$ cat src/rtl/pipelined_addsub.sv
// pipelined_addsub: WIDTH-bit add/subtract split into STAGES carry-chained
// slices, one slice per clock, behind a valid/ready handshake with full
// backpressure. The result and flags come straight from the last stage's
// registers.
//
// Each stage register holds a single word, acc, for the operation it carries.
// The slices already processed hold sum bits and the slices not yet processed
// still hold operand A. Alongside it travel the effective B operand, the
// carry out of the slice just added, and a valid bit.

module pipelined_addsub #(
  parameter int WIDTH  = 16,
  parameter int STAGES = 4
) (
  input  logic             clk,
  input  logic             rst,
  input  logic             in_valid,
  output logic             in_ready,
  input  logic [WIDTH-1:0] a,
  input  logic [WIDTH-1:0] b,
  input  logic             cin,
  input  logic             sub,
  output logic             out_valid,
  input  logic             out_ready,
  output logic [WIDTH-1:0] sum,
  output logic             cout,
  output logic             ovf
);

  localparam int SW   = WIDTH / STAGES;
  localparam int LAST = STAGES - 1;

  if (STAGES < 1) begin : g_bad_stages
    $error("pipelined_addsub: STAGES must be at least 1");
  end
  if ((STAGES >= 1) && ((WIDTH % STAGES) != 0)) begin : g_bad_width
    $error("pipelined_addsub: WIDTH must be a multiple of STAGES");
  end

  // Stage registers, one entry per stage
  logic [STAGES-1:0] vld_q;
  logic [STAGES-1:0] cy_q;
  logic [WIDTH-1:0]  acc_q  [STAGES];
  logic [WIDTH-1:0]  beff_q [STAGES];
  logic              ovf_q;

  // Values presented to each stage, and what each stage will capture
  logic [STAGES-1:0] vld_d;
  logic [STAGES-1:0] cy_in;
  logic [STAGES-1:0] cy_d;
  logic [WIDTH-1:0]  acc_in [STAGES];
  logic [WIDTH-1:0]  acc_d  [STAGES];
  logic [WIDTH-1:0]  beff_d [STAGES];
  logic              ovf_d;
  logic              advance;

  // The whole pipe moves as a unit. It freezes only when a result is
  // waiting and the consumer is not taking it.
  assign advance   = !vld_q[LAST] || out_ready;
  assign in_ready  = advance;
  assign out_valid = vld_q[LAST];
  assign sum       = acc_q[LAST];
  assign cout      = cy_q[LAST];
  assign ovf       = ovf_q;

  // Stage input mux. Stage 0 takes the new operands. Subtraction becomes
  // addition of ~b with carry-in ~cin. Later stages take the registers of
  // the stage before.
  always_comb begin
    vld_d  = '0;
    cy_in  = '0;
    acc_in = '{default: '0};
    beff_d = '{default: '0};

    vld_d[0]  = in_valid;
    acc_in[0] = a;
    beff_d[0] = sub ? ~b : b;
    cy_in[0]  = sub ^ cin;

    for (int k = 1; k < STAGES; k++) begin
      vld_d[k]  = vld_q[k-1];
      acc_in[k] = acc_q[k-1];
      beff_d[k] = beff_q[k-1];
      cy_in[k]  = cy_q[k-1];
    end
  end

  // Each stage adds its own slice, k. The sum replaces the A bits of that
  // slice in acc. Overflow is judged in the last stage. That stage still sees
  // the original A sign bit on its input, before the final slice overwrites it.
  always_comb begin
    acc_d = '{default: '0};
    cy_d  = '0;
    ovf_d = 1'b0;

    for (int k = 0; k < STAGES; k++) begin
      acc_d[k] = acc_in[k];
      {cy_d[k], acc_d[k][k*SW +: SW]} = {1'b0, acc_in[k][k*SW +: SW]}
                                      + {1'b0, beff_d[k][k*SW +: SW]}
                                      + {{SW{1'b0}}, cy_in[k]};
    end

    ovf_d = (acc_in[LAST][WIDTH-1] == beff_d[LAST][WIDTH-1]) &&
            (acc_d[LAST][WIDTH-1]  != acc_in[LAST][WIDTH-1]);
  end

  // Pipeline registers. Reset wins over any handshake. Valid bits always
  // shift on advance. Data is captured only for real ops, so outputs keep
  // their last result while bubbles pass through.
  always_ff @(posedge clk) begin
    if (rst) begin
      vld_q <= '0;
      cy_q  <= '0;
      ovf_q <= 1'b0;
      for (int k = 0; k < STAGES; k++) begin
        acc_q[k]  <= '0;
        beff_q[k] <= '0;
      end
    end else if (advance) begin
      vld_q <= vld_d;
      for (int k = 0; k < STAGES; k++) begin
        if (vld_d[k]) begin
          acc_q[k]  <= acc_d[k];
          beff_q[k] <= beff_d[k];
          cy_q[k]   <= cy_d[k];
        end
      end
      if (vld_d[LAST]) begin
        ovf_q <= ovf_d;
      end
    end
  end

endmodule

$ cat config.mk
export PLATFORM = ihp-sg13g2
export DESIGN_NAME = pipelined_addsub
export DESIGN_NICKNAME = d
export VERILOG_FILES = /design/src/rtl/pipelined_addsub.sv
export SDC_FILE = /design/constraint.sdc
export NUM_CORES = 1
export LEC_CHECK = 0
export ABC_CLOCK_PERIOD_IN_PS = 2900
export BUFFER_PORTS_ARGS = -buffer_cell sg13g2_buf_2
export CAP_MARGIN = 40
export CORE_MARGIN = 25
export CORE_UTILIZATION = 55
export DETAILED_ROUTE_END_ITERATION = 12
export GPL_TIMING_DRIVEN = 0
export PLACE_DENSITY = 0.78
export RECOVER_POWER = 100
export SLEW_MARGIN = 20
export SYNTH_ARGS = -nofsm -noshare
export SYNTH_HDL_FRONTEND = slang
export SYNTH_SLANG_ARGS = --single-unit
$ cat constraint.sdc
create_clock -name clk -period 2.9 [get_ports clk]
set_input_delay 0.145 -clock clk [delete_from_list [all_inputs] [get_ports clk]]
set_output_delay 0.145 -clock clk [all_outputs]
set_load 0.05 [all_outputs]
---- Word level (Yosys, flattened, before mapping) ----
Memory sizes are Yosys's and may differ from the RTL's.
Cells that the tools add are included.
storage, ports and cells
  register bits after elaboration ......... 9
  bits in latches ......................... 0
  memory bits (writable) .................. 128
  bits in read-only memories .............. 0
  output and inout port bits .............. 20
  memories kept ........................... 2
memory list
  name    depth  width  read ports  clocked after memory_dff  wr ports  line  text
  acc_q   4      16     4           0                         4         43    logic [WIDTH-1:0] acc_q [STAGES];
  beff_q  4      16     3           0                         4         44    logic [WIDTH-1:0] beff_q [STAGES];
operators by class
  $add $sub $neg .......................... 8
  multipliers ............................. 0
  divide/modulo/power cells ............... 0
  order comparisons ....................... 0
  equal/unequal tests ..................... 2
  shift-type cells ........................ 0
  mux-type cells .......................... 27
  bitwise logic cells ..................... 10
  reduce and logical (&&, ||, !) cells .... 7
operator list
  cell                  count
  two-way mux 16 bit    9
  adder 4 x 4 -> 5 bit  4
  adder 5 x 1 -> 5 bit  4
  two-way mux 1 bit     18
  inverter 16 bit       1
  bitwise OR 1 bit      8
  AND reduction 2 bit   4
  equality test 1 bit   1
  logical AND 1 bit     1
  logical NOT 1 bit     1
  logical OR 1 bit      1
  != test 1 bit         1
  bitwise XOR 1 bit     1

---- Logic depth before layout (Yosys ltp) ----
Gate-level depths: netlist of the first run.
  depth after elaboration ................. 6
  gate-level depth with buffers ........... 8
  depth with buffers taken out ............ 6

---- Worst setup path before layout of the first run ----
No wires, ideal clock.
  kind .................................... reg-to-reg
  from .................................... register vld_q[3]
  to ...................................... memory acc_q[0][3]
  library setup time ...................... 128 ps
  arrival ................................. 1071 ps
  setup slack ............................. 1701 ps
  cell stages (with the launch flop) ...... 9
  buffers on the path ..................... 2
  cell sequence ........................... dfrbpq_1 -> nor2b_2 -> inv_4 -> buf_8 -> nand2_2 -> buf_8 -> nor3_1 -> a221oi_1 -> nand3_1
RTL lines
  element                   line  text
  start: declaration        41    logic [STAGES-1:0] vld_q;
  start signal: assignment  120   vld_q <= vld_d;
  end: declaration          43

==> results.ini, run 1 <==
[setup_path]
cp-end-kind=flip-flop
worst-path-buf-inv=6
r2r_slack_ns=0.84
crit_cells=9
cp_cell_sequence=nor2b_1 > inv_4 > buf_1 > buf_1 > a21oi_1 > dlygate4sd3_1 > buf_1 > a22oi_1 > inv_1
worstSetupStartpointType=flip-flop
crit_top_cell=buf_1
slowest_stage=dlygate4sd3_1
cp_data_arrival_time_ns=2.27
crit_family=buffers and inverters
rr_worst_depth=9
path_class=reg2reg
required_ns=3.11
critPathMaxStageDelay_ns=0.50
worstPathMaxFanout=8

[timing]
period_needed_ns=2.06
fmaxAchievable_mhz=485
worst_clock_skew_ns=0.00462
setup_tns_ns=0
finalHoldViolCount=0
min_period_over_period_pct=71.0
drv_slew=0
rsz0062_at_grt=false
drv_fanout=1
setup_viol=0
tightest_slew_ns=0.523
holdWs_ns=0.0193
max_slew_margin_pct=79.1

[pwr]
peakVddDrop_uv=6130
power.density_nw_per_um2=270
leakage_nw=340
power_mw=2.84

[clock_network]
cts_num_sinks=97
clockBufferDepth=2
insertion_delay_ns=0.34
numCtsBuffers=17
cts.htree.levels=4
cts_tree=done
path_clk_slew_ns=0.04
root_buffer=buf_4
post-cts-setup-buffers=0

[route]
via_count=3842
wl_metal4_um=542
drt-metal2-wl_mm=8.65
ant_nets=0
metal3_length_mm=6.27
routedWlPerCell_um=21.5
drt_wl_total_mm=15.5
firstDrtPassIters=4
drc=0
via_per_inst=5.35
drt_iter0_markers=240

[final_layout]
fin_nets=743
fin_area_um2=10500
diodes=0
fillers=713
stdcell_count=718
area_delta_synth_final_pct=22.0
drive_gt1_share_pct=8.36

[placed_design]
gp_congestion=0.484
hpwlAfterDp_mm=12.3
dp_cells=670
portBuffers=52
dpl_cell_area_um2=9940

[global_route]
antenna_found_initial=0
overflow=0
grt_pass1_vias=3856
grt_max_degree=17
grt_pass1_wl_mm=24.7
grt_util_all_layers_pct=6.99

[floorplan]
core_um2=15000
die_w_um=175
boundaryPins=58
die_area_um2=30700
start_util_pct=57.3
die_h_um=175
taps=0
rows=32

[hold_path]
whs_path_depth=3
hold_path_class=in2reg

[logic_synthesis]
yosys.area.top_type=dfrbpq_1
yosys-top-cells-area=dfrbpq_1, a22oi_1, xnor2_1
yosysTopAreaCellShare_pct=55.2
yosysMostFrequentCell=dfrbpq_1
syn_area_per_cell_um2=17.2
ys_ff_latch=97
seq_area_frac_synth_pct=55.2
synth_cell_types=33
syn_area_um2=8610
synth_flop_cell=dfrbpq_1
netlist_instances=500
netlist_top_cells_count=dfrbpq_1, inv_1, a22oi_1
synth_warnings=1

[run]
cap_violations=0

[outcome]
status=finished, violations left
violations=max-fanout violations

## through the flow
| step | worst slack (ns) | utilization [%] |
|---|---|---|
| global route | 0.673 | 69.8 |
| CTS | 1.18 | 70.8 |
| finish | 0.840 | 69.8 |
| detailed placement | 1.20 | 66.1 |
| global placement | 1.82 | 65.0 |
| floorplan | 1.70 | - |
## cells by family after synthesis
kind of cell	after synthesis	share of synthesized area, %
compound gates	134	16.4
buf+inv	118	10.3
flops	97	55.2
other cells	1	0.0843
xor+xnor	44	7.42
simple gates	106	10.5
## layout make-up
| cell class | count | area, µm² | area share [%] |
|---|---|---|---|
| plain buffers | 35 | 323 | 3.08 |
| clock buffers | 17 | 392 | 3.73 |
| clock inverters | 15 | 81.6 | 0.777 |
| inverters | 83 | 457 | 4.35 |
| multi-input cells | 284 | 2940 | 28.0 |
| flip-flops and latches | 97 | 4750 | 45.2 |
| tie cells | 97 | 704 | 6.70 |
| repair buffers | 90 | 855 | 8.14 |
## power breakdown
group	internal [mW]	switching [mW]
Combinational	0.0796	0.106
Sequential	1.86	0.0189
Clock	0.432	0.338
## placed cells by master, fill, tap and decap left out, types with 18 or more instances in the layout
cell type	synthesis	layout
a22oi_1	71	71
dlygate4sd3_1	0	19
buf_1	9	66
a21oi_1	16	18
o21ai_1	32	32
dfrbpq_1	97	97
xnor2_1	39	39
tiehi	1	97
nand2_1	43	44
inv_1	82	97
buf_2	14	37
## layer usage
metal	up-vias	GRT usage (%)	part of all wire [%]
Metal5	-	0	0
Metal4	0	0.0434	3.5
Metal3	94	9.97	41
Metal2	1681	19.0	56
Metal1	2067	-	-
## worst reg2reg max path, delay by kind of cell (launching register included)
family / cells / stage delay, ns
and+or+nand+nor: 1 / 0.28
DFF: 1 / 0.18
AOI/OAI and AO/OA: 2 / 0.41
buffers and inverters: 6 / 1.08
## sequential cells by signal (all words and copies together) (netlist names)
| register | count |
|---|---|
| acc_q | 64 |
| beff_q | 24 |
| cy_q | 4 |
| ovf | 1 |
| vld_q | 4 |
## path summary, 6_finish.rpt
kind,startpoint,end
hold / removal,b[6],beff_q[0][6]$_SDFFCE_PN0P_
hold reg to reg,acc_q[0][0]$_SDFFCE_PN0P_,acc_q[0][0]$_SDFFCE_PN0P_
setup / recovery,vld_q[3]$_SDFFE_PP0P_,acc_q[0][31]$_SDFFCE_PN0P_
setup reg to reg,vld_q[3]$_SDFFE_PP0P_,acc_q[0][31]$_SDFFCE_PN0P_
## what timing repair did
item / in CTS / in global routing
hold buffers: 14 / 2
endpoints found under the hold margin: 14 / 2
resized for setup: 0 / 0
(Power assumes the default switching activity.)
==> run 2: changes to the inputs <==
--- a/config.mk
+++ b/config.mk
@@ -5,7 +5,7 @@
 export SDC_FILE = /design/constraint.sdc
 export NUM_CORES = 1
 export LEC_CHECK = 0
-export ABC_CLOCK_PERIOD_IN_PS = 2900
+export ABC_CLOCK_PERIOD_IN_PS = 2150
 export BUFFER_PORTS_ARGS = -buffer_cell sg13g2_buf_2
 export CAP_MARGIN = 40
 export CORE_MARGIN = 25
==> constraint.sdc (replaced) <==
create_clock -name clk -period 2.15 [get_ports clk]
set_input_delay 0.1075 -clock clk [delete_from_list [all_inputs] [get_ports clk]]
set_output_delay 0.1075 -clock clk [all_outputs]
set_load 0.05 [all_outputs]
==> run 2 against run 1 <==
Compared with the run above:
- hold slack worse by 0.0034 ns
- worst setup slack worse by 0.46 ns
- utilization is 1.2 points higher
- sequential power is 35% higher
- largest cell class unchanged
- sequential cell count stayed put
- maximum frequency is 17% higher
- the flow still finishes with violations (max-fanout violations)
- wire length is 1.2% higher
- first-iteration DRC count is 9.2% lower
- critical path type unchanged
- critical endpoint is now acc_q[0][59]$_SDFFCE_PN0P_
==> results.ini, run 2 (synthesis results as in run 1) <==
[outcome]
status=finished, violations left
violations=max-fanout violations

[global_route]
grt_pass1_vias=3895
antenna_found_initial=0
overflow=0
grt_util_all_layers_pct=7.08
grt_pass1_wl_mm=25.0
grt_max_degree=17

[setup_path]
critPathMaxStageDelay_ns=0.20
path_class=reg2reg
crit_family=buffers and inverters
cp_data_arrival_time_ns=1.98
cp_cell_sequence=nor2b_2 > inv_1 > buf_1 > buf_1 > a21oi_1 > buf_1 > buf_1 > buf_1 > buf_1 > a22oi_1 > inv_1
required_ns=2.37
cp-end-kind=flip-flop
slowest_stage=buf_1
crit_top_cell=buf_1
worst-path-buf-inv=8
worstPathMaxFanout=8
worstSetupStartpointType=flip-flop

[floorplan]
taps=0
die_h_um=175
die_area_um2=30700
core_um2=15000
start_util_pct=57.3
rows=32
boundaryPins=58
die_w_um=175

[final_layout]
diodes=0
fin_nets=753
area_delta_synth_final_pct=24.1
largest_register_ffs=64
reg.largest.list=acc_q x64, beff_q x24
layout_commonest_cell=inv_1
final_cell_mix=inv_1, dfrbpq_1, tiehi
top_register=acc_q
drive_gt1_share_pct=8.52

[route]
drt_iter0_markers=218
drc=0
via_count=3916
drt_wl_total_mm=15.7
routedWlPerCell_um=21.5
via_per_inst=5.38
ant_nets=0
firstDrtPassIters=4

[clock_network]
root_buffer=buf_4
cts_num_sinks=97
cts.htree.levels=4
path_clk_slew_ns=0.04
clockBufferDepth=2
numCtsBuffers=17
post-cts-setup-buffers=0
cts_tree=done
insertion_delay_ns=0.34
hold_buffers=26
ctsResizeCount=0

[timing]
setup_tns_ns=0
min_period_over_period_pct=82.2
setup_viol=0
finalHoldViolCount=0
max_slew_margin_pct=79.2
period_needed_ns=1.77
worst_clock_skew_ns=0.00415
fmaxAchievable_mhz=566
rsz0062_at_grt=false
drv_fanout=1
drv_slew=0
tightest_slew_ns=0.522

[placed_design]
gp_congestion=0.484
portBuffers=52
hpwlAfterDp_mm=12.3

[pwr]
peakVddDrop_uv=8250
power.density_nw_per_um2=359
power_mw=3.84
leakage_nw=333

[hold_path]
hold_path_class=in2reg

[run]
cap_violations=0

## run 2: cell count changes in the layout (fill, tap and decap cells not counted)
cell,previous run,this run
inv_1,97,98
dlygate4sd3_1,19,26
inv_4,1,0
buf_2,37,36
nor2b_1,3,2
nor2b_2,0,1
buf_1,66,67
buf_8,17,20
## run 2: per-stage QoR
stage               instance area (µm²)  instances  hold slack, ns  utilization [%]  worst slack, ns
floorplan                          9310        596           0.212                -            0.951
global placement                   9780        648           0.274             65.0             1.07
detailed placement                 9940        670           0.277             66.1            0.450
CTS                               10800        728         0.00157             72.1            0.429
global route                      10700        728         0.00204             71.0            0.199
finish                            10700        728          0.0159             71.0            0.383
## run 2: per-layer routing
layer / wire length, µm / GRT usage (%) / vias up
Metal1: - / - / 2093
Metal2: 8880 / 19.4 / 1726
Metal3: 6280 / 9.99 / 97
Metal4: 489 / 0 / 0
Metal5: 0 / 0 / -
## run 2: path summary, 6_finish.rpt
path / startpoint / end / slack [ns] / cells after the start
worst min-delay path: cin / acc_q[0][0]$_SDFFCE_PN0P_ / 0.02 / 3
worst max register to register: vld_q[3]$_SDFFE_PP0P_ / acc_q[0][59]$_SDFFCE_PN0P_ / 0.38 / 11
worst max-delay path: vld_q[3]$_SDFFE_PP0P_ / acc_q[0][59]$_SDFFCE_PN0P_ / 0.38 / 11
worst min register to register: acc_q[0][0]$_SDFFCE_PN0P_ / acc_q[0][0]$_SDFFCE_PN0P_ / 0.28 / 2
## run 2: cell type report
type,count,area (µm²)
fillers,701,4350
multi-input cells,284,2940
clock inverters,15,81.6
tie cells,97,704
plain buffers,35,343
repair buffers,100,1020
clock buffers,17,392
inverters,83,452
flip-flops and latches,97,4750
## run 2: worst min-delay path, stage by stage
cell,delay (ns)
buf_2,0.08
xnor2_1,0.08
o21ai_1,0.05
## run 2: power breakdown
group          switching (mW)  internal (mW)
Sequential             0.0254           2.51
Clock                   0.454          0.582
Combinational           0.146          0.120
Total                   0.626           3.21
